File: src/rtl/execute_stage.sv
// EX stage of the five-stage MIPS pipeline: ALU, branch target, dest-register select, EX/MEM register.
// Optional signed-overflow detection on R-type ADD/SUB is enabled with `define EX_OVERFLOW_EN.
module execute_stage (
    input  logic        clk,
    input  logic        rst,
    input  logic        flush,
    input  logic [1:0]  id_ex_wb,
    input  logic [2:0]  id_ex_mem,
    input  logic [3:0]  id_ex_execute,
    input  logic [31:0] id_ex_npc,
    input  logic [31:0] id_ex_readdat1,
    input  logic [31:0] id_ex_readdat2,
    input  logic [31:0] id_ex_sign_ext,
    input  logic [4:0]  id_ex_instr_bits_20_16,
    input  logic [4:0]  id_ex_instr_bits_15_11,
    output logic [1:0]  ex_mem_wb,
    output logic [2:0]  ex_mem_mem,
    output logic [31:0] ex_mem_branch_target,
    output logic        ex_mem_zero,
    output logic [31:0] ex_mem_alu_result,
    output logic [31:0] ex_mem_readdat2,
    output logic [4:0]  ex_mem_write_reg
`ifdef EX_OVERFLOW_EN
    ,
    output logic        ex_mem_ovf
`endif
);

    localparam logic [5:0] FN_ADD = 6'h20;
    localparam logic [5:0] FN_SUB = 6'h22;
    localparam logic [5:0] FN_AND = 6'h24;
    localparam logic [5:0] FN_OR  = 6'h25;
    localparam logic [5:0] FN_SLT = 6'h2A;

    function automatic logic [31:0] alu_eval(input logic [1:0] aluop, input logic [5:0] funct,
                                             input logic signed [31:0] a, input logic signed [31:0] b);
        logic [31:0] r;
        r = '0;
        case (aluop)
            2'b00: r = a + b;
            2'b01: r = a - b;
            2'b10: begin
                case (funct)
                    FN_ADD:  r = a + b;
                    FN_SUB:  r = a - b;
                    FN_AND:  r = a & b;
                    FN_OR:   r = a | b;
                    FN_SLT:  r = (a < b) ? 32'd1 : 32'd0;
                    default: r = '0;
                endcase
            end
            default: r = '0;
        endcase
        return r;
    endfunction

`ifdef EX_OVERFLOW_EN
    // Only R-type ADD/SUB trap; address and branch-compare arithmetic are allowed to wrap.
    function automatic logic ovf_eval(input logic [1:0] aluop, input logic [5:0] funct,
                                      input logic signed [31:0] a, input logic signed [31:0] b,
                                      input logic [31:0] r);
        logic o;
        o = 1'b0;
        if (aluop == 2'b10) begin
            if (funct == FN_ADD)
                o = (a[31] == b[31]) && (r[31] != a[31]);
            else if (funct == FN_SUB)
                o = (a[31] != b[31]) && (r[31] != a[31]);
        end
        return o;
    endfunction
`endif

    logic              regdst_p0;
    logic [1:0]        aluop_p0;
    logic              alusrc_p0;
    logic signed [31:0] op_a_p0;
    logic signed [31:0] op_b_p0;
    logic [31:0]       alu_res_p0;
    logic [31:0]       branch_tgt_p0;
    logic [4:0]        write_reg_p0;
    logic              regwrite_p0;

    assign {regdst_p0, aluop_p0, alusrc_p0} = id_ex_execute;
    assign op_a_p0       = id_ex_readdat1;
    assign op_b_p0       = alusrc_p0 ? id_ex_sign_ext : id_ex_readdat2;
    assign alu_res_p0    = alu_eval(aluop_p0, id_ex_sign_ext[5:0], op_a_p0, op_b_p0);
    assign branch_tgt_p0 = id_ex_npc + id_ex_sign_ext;
    assign write_reg_p0  = regdst_p0 ? id_ex_instr_bits_15_11 : id_ex_instr_bits_20_16;

`ifdef EX_OVERFLOW_EN
    logic ovf_p0;
    assign ovf_p0      = ovf_eval(aluop_p0, id_ex_sign_ext[5:0], op_a_p0, op_b_p0, alu_res_p0);
    assign regwrite_p0 = id_ex_wb[1] & ~ovf_p0;
`else
    assign regwrite_p0 = id_ex_wb[1];
`endif

    // EX/MEM register boundary
    always_ff @(posedge clk) begin
        if (rst) begin
            ex_mem_wb            <= '0;
            ex_mem_mem           <= '0;
            ex_mem_branch_target <= '0;
            ex_mem_zero          <= 1'b0;
            ex_mem_alu_result    <= '0;
            ex_mem_readdat2      <= '0;
            ex_mem_write_reg     <= '0;
`ifdef EX_OVERFLOW_EN
            ex_mem_ovf           <= 1'b0;
`endif
        end else begin
            ex_mem_branch_target <= branch_tgt_p0;
            ex_mem_zero          <= (alu_res_p0 == 32'd0);
            ex_mem_alu_result    <= alu_res_p0;
            ex_mem_readdat2      <= id_ex_readdat2;
            ex_mem_write_reg     <= write_reg_p0;
`ifdef EX_OVERFLOW_EN
            ex_mem_ovf           <= ovf_p0;
`endif
            if (flush) begin
                ex_mem_wb  <= '0;
                ex_mem_mem <= '0;
            end else begin
                ex_mem_wb  <= {regwrite_p0, id_ex_wb[0]};
                ex_mem_mem <= id_ex_mem;
            end
        end
    end

endmodule

File: config.mk
export PLATFORM = asap7
export DESIGN_NAME = execute_stage
export DESIGN_NICKNAME = d
export VERILOG_FILES = /design/src/rtl/execute_stage.sv
export SDC_FILE = /design/constraint.sdc
export NUM_CORES = 1
export LEC_CHECK = 0
export BUFFER_PORTS_ARGS = -buffer_cell BUFx2_ASAP7_75t_R
export CAP_MARGIN = 20
export CORE_ASPECT_RATIO = 2
export CORE_MARGIN = 0.75
export CORE_UTILIZATION = 30
export CORNER = BC
export DETAILED_ROUTE_END_ITERATION = 6
export GPL_ROUTABILITY_DRIVEN = 1
export SLEW_MARGIN = 20
export SYNTH_ARGS = -nofsm -noshare
export SYNTH_HDL_FRONTEND = slang
export SYNTH_SLANG_ARGS = --single-unit
File: constraint.sdc
# times in ps, capacitances in fF
create_clock -name clk -period 510 [get_ports clk]
set_clock_uncertainty 5 [all_clocks]
set_input_delay 76.5 -clock clk [delete_from_list [all_inputs] [get_ports clk]]
set_output_delay 76.5 -clock clk [all_outputs]
set_load 2 [all_outputs]
==> reports/metrics.yaml, run 1 <==
sta:
  rsz0062_at_grt: "false"
  finalSetupViolCount: 0
  slew_headroom_pct: 36.19
  tns_ps: 0
  fmaxAchievable_ghz: 2.268
  finalCriticalPeriod_ps: 441.0
  hold_viol: 0
  fin_crit_sh_pct: 86.47
  worstMarginPinSlew_ps: 204.2
  drv_slew: 0
pwr:
  ir_drop_v: 0.003264
  p_leak_nw: 131.5
  power_density_nw_per_um2: 6761
  p_total_mw: 1.291
status:
  outcome: "finished clean"
worst_setup_path:
  crit_path_start_kind: "input port"
  cp_top_family: "simple AND/OR/NAND/NOR gates"
  crit_type: "input port to flop"
  arrival_ps: 472
  cp_common_cell: "AND5x1"
  worstSetupEndpointType: "flop"
  crit_fanout: 40
  critPathSlowestCell: "OA211x2"
  max_stage_delay_ps: 34
  path_cells: "BUFx2 > BUFx6f > NAND2x1 > OA21x2 > XNOR2x2 > AND2x2 > OA211x2 > NOR2x2 > XNOR2x2 > OA222x2 > AND5x1 > AND5x1 > AND5x1 > AND5x1 > AND5x2"
  worst_ep_required_time_ps: 541
  path_buf_inv: 2
synth:
  synth_xor_area_share_pct: 13.97
  synth_comb_area_leader: "simple AND/OR/NAND/NOR gates"
  synth_cells: 1411
  synth_simple_gate_area_share_pct: 26.12
  syn_avg_cell_area_sq_um: 0.1164
  ys_ff_latch: 107
  synth-seq-area-share_pct: 19.00
  synth_nets: 1565
  yosys-top-cells-count: "226 x AND2x2, 188 x INVx1, 115 x MAJx2"
  netlist_top_cells_area: "DFFHQNx1 19%, AND2x2 12%, MAJx2 9.2%"
  yosysUniqueCellTypes: 46
  yosysTopAreaCellShare_pct: 19.00
  synth_area_sq_um: 164.3
  synth_ff_type: "DFFHQNx1"
  yosysTopAreaCell: "DFFHQNx1"
  synth-async-reset-ratio_pct: 0
  ys_warn_count: 1
  yosys.cell_count.top_type: "AND2x2"
  synth_adder_area_share_pct: 9.684
  synth_compound_area_share_pct: 22.95
min_path:
  hold_path_startpoint: "id_ex_wb[1]"
  holdPathStages: 2
  hold_path_class: "input port to flop"
  holdPathEnd: "ex_mem_wb[1]"
floorplanning:
  io_pins: 257
  initial_utilization_pct: 30.18
  dieHeight_microns: 34.59
  die_w_microns: 18.05
  rows: 122
  dieArea_sq_um: 624.2
  core_sq_um: 544.3
placed_design:
  dpl_cell_area_sq_um: 187.9
  place.gp.congestion: 0.5923
  port_buffers: 256
  dpl.hpwl_microns: 4207
job:
  maxCapViolCount: 0
finish:
  fin_nets: 1805
  final_area_sq_um: 190.9
  area_growth_pct: 16.23
  drive_gt1_share_pct: 55.50
  reg_top3: "ex_mem_alu_result (32), ex_mem_branch_target (32), ex_mem_readdat2 (32)"
  n_antenna_cell: 0
routing:
  wl_per_cell_microns: 2.568
  wl_m2_microns: 1513
  wl_m4_microns: 358
  vias_per_cell: 6.937
  ant_nets: 0
  via_count: 13180
  wl_m3_microns: 2692
  drt_iter0_markers: 210
  drc: 0
  wirelength_microns: 4879
  drtPass1Iterations: 4
clock_network:
  clk_pin_slew_worst_paths_ps: 19
  clock_sinks: 107
  cts_made_buffers: 9
  postCtsSetupBuffers: 0
  post_cts_resize_count: 0
  htreeDepth: 3
  cts_tree: "built"
  cts_buffer_depth: 2
  hold_buffers: 0
  clock-root-buffer: "BUFx8"
grt:
  grt_max_degree: 41
  overflow: 0
  grtUsageTotal_pct: 9.461
  grt_pass1_vias: 12770
  grt_pass1_wl_microns: 7134
-- per-layer routing --
metal / global-route usage [%] / up-vias / part of all wire [%]
M3: 22.34 / 675 / 55
M5: 4.171 / 0 / 6.5
M4: 2.899 / 184 / 7.3
M6: 0 / 0 / 0
M2: 16.06 / 7086 / 31
M1: - / 5236 / -
M7: 0 / - / 0
-- how the worst max path moves through the flow --
stage | startpoint | end | slack (ps) | cells after the start
floorplan | id_ex_sign_ext[0] | ex_mem_branch_target[29] | 0.2 | 20
global placement | id_ex_execute[0] | ex_mem_zero | 21 | 17
detailed placement | id_ex_execute[0] | ex_mem_zero | 19 | 15
CTS | id_ex_execute[0] | ex_mem_zero | 76 | 15
global route | id_ex_execute[0] | ex_mem_zero | 64 | 15
finish | id_ex_execute[0] | ex_mem_zero | 69 | 15
-- per-stage QoR --
stage	setup slack (ps)	std cells	hold slack [ps]	utilization [%]
finish	69.00	1900	31.64	35.07
global route	63.74	1900	27.10	35.07
CTS	76.19	1900	29.14	35.07
detailed placement	19.45	1884	86.51	34.51
global placement	21.14	1884	86.46	34.51
floorplan	0.1600	1411	74.45	-
-- logic make-up (layout without fill, tap and decap cells) --
group | Yosys count | in the layout
buf+inv | 250 | 495
compound gates | 321 | 321
simple gates | 471 | 471
flops | 107 | 107
xor+xnor | 143 | 143
fa+ha+maj | 119 | 119
-- layout by cell type, fill, tap and decap left out, types with 3 or more instances in the layout --
master	instances
NAND2x1	42
AOI221x1	11
AND4x1	21
INVx1	188
BUFx3	31
BUFx8	9
AND2x2	226
OR2x2	20
OAI21x1	25
OA21x2	46
AND5x1	9
AO31x2	8
AO221x1	13
OR3x1	25
BUFx6f	3
MAJx2	115
XNOR2x2	78
AO22x1	9
XOR2x2	64
OA22x2	3
AO21x1	101
BUFx2	256
NOR2x1	62
NAND3x1	4
OR5x1	4
NAND2x2	3
AOI211x1	8
FAx1	4
AOI21x1	29
AO32x1	7
OA211x2	37
AND3x1	37
AOI22x1	12
OR4x1	15
DFFHQNx1	107
OA222x2	6
-- power breakdown --
| part | switching (mW) | leakage, nW | internal, mW |
|---|---|---|---|
| clock network | 0.132 | 2.32 | 0.116 |
| registers | 0.00866 | 17.2 | 0.354 |
| logic | 0.331 | 112 | 0.348 |
| total | 0.472 | 132 | 0.818 |
-- final cells by class --
type | count | area, sq um
Clock buffer | 11 | 2.041
Multi-Input combinational cell | 1054 | 119.5
Inverter | 189 | 8.281
Clock inverter | 5 | 1.006
Fill cell | 2704 | 353.4
Timing Repair Buffer | 290 | 21.81
Tap cell | 244 | 7.115
Sequential cell | 107 | 31.20
No activity file was read; power rests on OpenSTA's default activity.
==> run 2, diff against run 1 <==
Settings changed: CORE_UTILIZATION 30 to 45, PLACE_DENSITY set to 0.69.
Clock period 510 ps to 440 ps, I/O delays scaled along.
==> run 2 against run 1 <==
- hold slack got worse by 7.4 ps
- first-iteration DRC count rose by 7.1%
- largest cell class unchanged
- largest power group unchanged
- critical endpoint unchanged
- cell count rose by 6.1%
- critical path type unchanged
- clock power rose by 14%
- final area rose by 7.0%
- non-clock buffer count rose by 161
- via count rose by 3.9%
- sequential power rose by 16%
- worst setup slack got worse by 34 ps
==> reports/metrics.yaml, run 2 (synthesized netlist as in run 1, its figures left out) <==
status:
  outcome: "finished clean"
floorplanning:
  core_sq_um: 360.9  # -34%
  initial_utilization_pct: 45.52  # +15 points
  dieHeight_microns: 28.52  # -18%
  die_w_microns: 15.01  # -17%
  io_pins: 257  # unchanged
  dieArea_sq_um: 428.0  # -31%
  rows: 99  # -19%
finish:
  fill_cells: 2045  # -24%
  fin_nets: 1966  # +8.9%
  final_common_cell: "BUFx2"
  layout_common_cells: "257 x BUFx2, 223 x AND2x2, 188 x INVx1"
  n_antenna_cell: 0  # unchanged
  reg_top3: "ex_mem_alu_result (32), ex_mem_branch_target (32), ex_mem_readdat2 (32)"
  regArea_sq_um: 31.20  # unchanged
  drive_gt1_share_pct: 59.44  # +3.9 points
  multi_input_area_sq_um: 119.6  # +0.15%
  area_growth_pct: 24.34
clock_network:
  clock-root-buffer: "BUFx8"
  clock_sinks: 107  # unchanged
  hold_buffers: 0  # unchanged
  cts_made_buffers: 9  # unchanged
  post_cts_resize_count: 0  # unchanged
  clk_pin_slew_worst_paths_ps: 25  # +6 ps
  htreeDepth: 3  # unchanged
  postCtsSetupBuffers: 0  # unchanged
  cts_tree: "built"
  cts_buffer_depth: 2  # unchanged
grt:
  grt_pass1_wl_microns: 6843  # -4.1%
  overflow: 0  # unchanged
  grtUsageTotal_pct: 12.82  # +3.4 points
  grt_max_degree: 43  # +4.9%
  grt_pass1_vias: 13390  # +4.9%
worst_setup_path:
  path_cells: "BUFx2 > AND2x4 > AO21x2 > AND2x4 > FAx1 > INVx1 > MAJx2 > MAJx2 > OA211x2 > BUFx3 > OA211x2 > OAI21x1 > NAND2x1 > AO21x1 > XNOR2x2 > OA222x2 > AND5x1 > AND5x2"
  cp_top_family: "compound AO/OA/AOI/OAI gates"
  worst_ep_required_time_ps: 471  # -70 ps
  arrival_ps: 437  # -36 ps
  crit_fanout: 5  # -88%
  critPathSlowestCell: "OA211x2"
  max_stage_delay_ps: 30  # -3 ps
  worstSetupEndpointType: "flop"
  crit_type: "input port to flop"
  crit_path_start_kind: "input port"
  path_buf_inv: 3  # +1
routing:
  drc: 0  # unchanged
  drtPass1Iterations: 4  # unchanged
  drt_iter0_markers: 225  # +7.1%
  via_count: 13690  # +3.9%
  wl_per_cell_microns: 2.267  # -12%
  wirelength_microns: 4567  # -6.4%
  ant_nets: 0  # unchanged
  vias_per_cell: 6.796  # -2.0%
pwr:
  p_leak_nw: 144.2  # +9.6%
  ir_drop_v: 0.002490  # -24%
  power_density_nw_per_um2: 7752  # +15%
sta:
  fmaxAchievable_ghz: 2.468
  worstMarginPinSlew_ps: 174.0  # -30.23 ps
  finalCriticalPeriod_ps: 405.2
  whs_ps: 24.29  # -7.350 ps
  drv_slew: 0  # unchanged
  rsz0062_at_grt: "false"
  fin_crit_sh_pct: 92.10
  hold_viol: 0  # unchanged
  tns_ps: 0  # unchanged
  slew_headroom_pct: 45.63  # +9.4 points
  finalSetupViolCount: 0  # unchanged
min_path:
  hold_path_class: "input port to flop"
placed_design:
  place.gp.congestion: 0.6528  # +10%
  dpl.hpwl_microns: 4038  # -4.0%
  port_buffers: 256  # unchanged
job:
  maxCapViolCount: 0  # unchanged
## run 2: cell types whose count changed in the layout (fill, tap and decap cells not counted), sizes merged
cell,change
BUF,+161
## run 2: layer usage
layer	up-vias	GRT usage, %	wire (microns)
M1	5559	-	-
M4	162	4.101	381
M3	708	31.59	2607
M6	0	0	0
M5	0	5.775	292
M7	-	0	0
M2	7264	19.97	1285
## run 2: worst paths after layout
check | start | end | slack (ps) | cells after the start
max | id_ex_execute[0] | ex_mem_zero | 35 | 18
min | id_ex_readdat2[20] | ex_mem_readdat2[20] | 24 | 2
## run 2: through the flow
| step | cell area [sq um] | setup slack [ps] | total power [mW] | utilization (%) | cells |
|---|---|---|---|---|---|
| floorplan | 165.1 | -36.54 | 1.063 | - | 1411 |
| global placement | 201.1 | -12.97 | 1.306 | 55.74 | 1999 |
| detailed placement | 201.1 | -15.62 | 1.311 | 55.74 | 1999 |
| CTS | 204.2 | 40.06 | 1.591 | 56.60 | 2015 |
| global route | 204.2 | 31.54 | 1.630 | 56.60 | 2015 |
| finish | 204.2 | 34.77 | 1.583 | 56.60 | 2015 |
## run 2: area by class of cell
class | count | share of cell area [%]
clock buffers | 11 | 1.021
clock inverters | 5 | 0.4997
inverters | 189 | 4.055
multi-input cells | 1054 | 58.57
flip-flops and latches | 107 | 15.28
well taps | 198 | 2.827
repair buffers | 451 | 17.75
## run 2: power breakdown
group          internal [mW]  total [mW]  switching, mW
logic                  0.481       0.880          0.399
registers              0.410       0.420        0.00963
clock network          0.137       0.283          0.146
total                   1.03        1.58          0.554
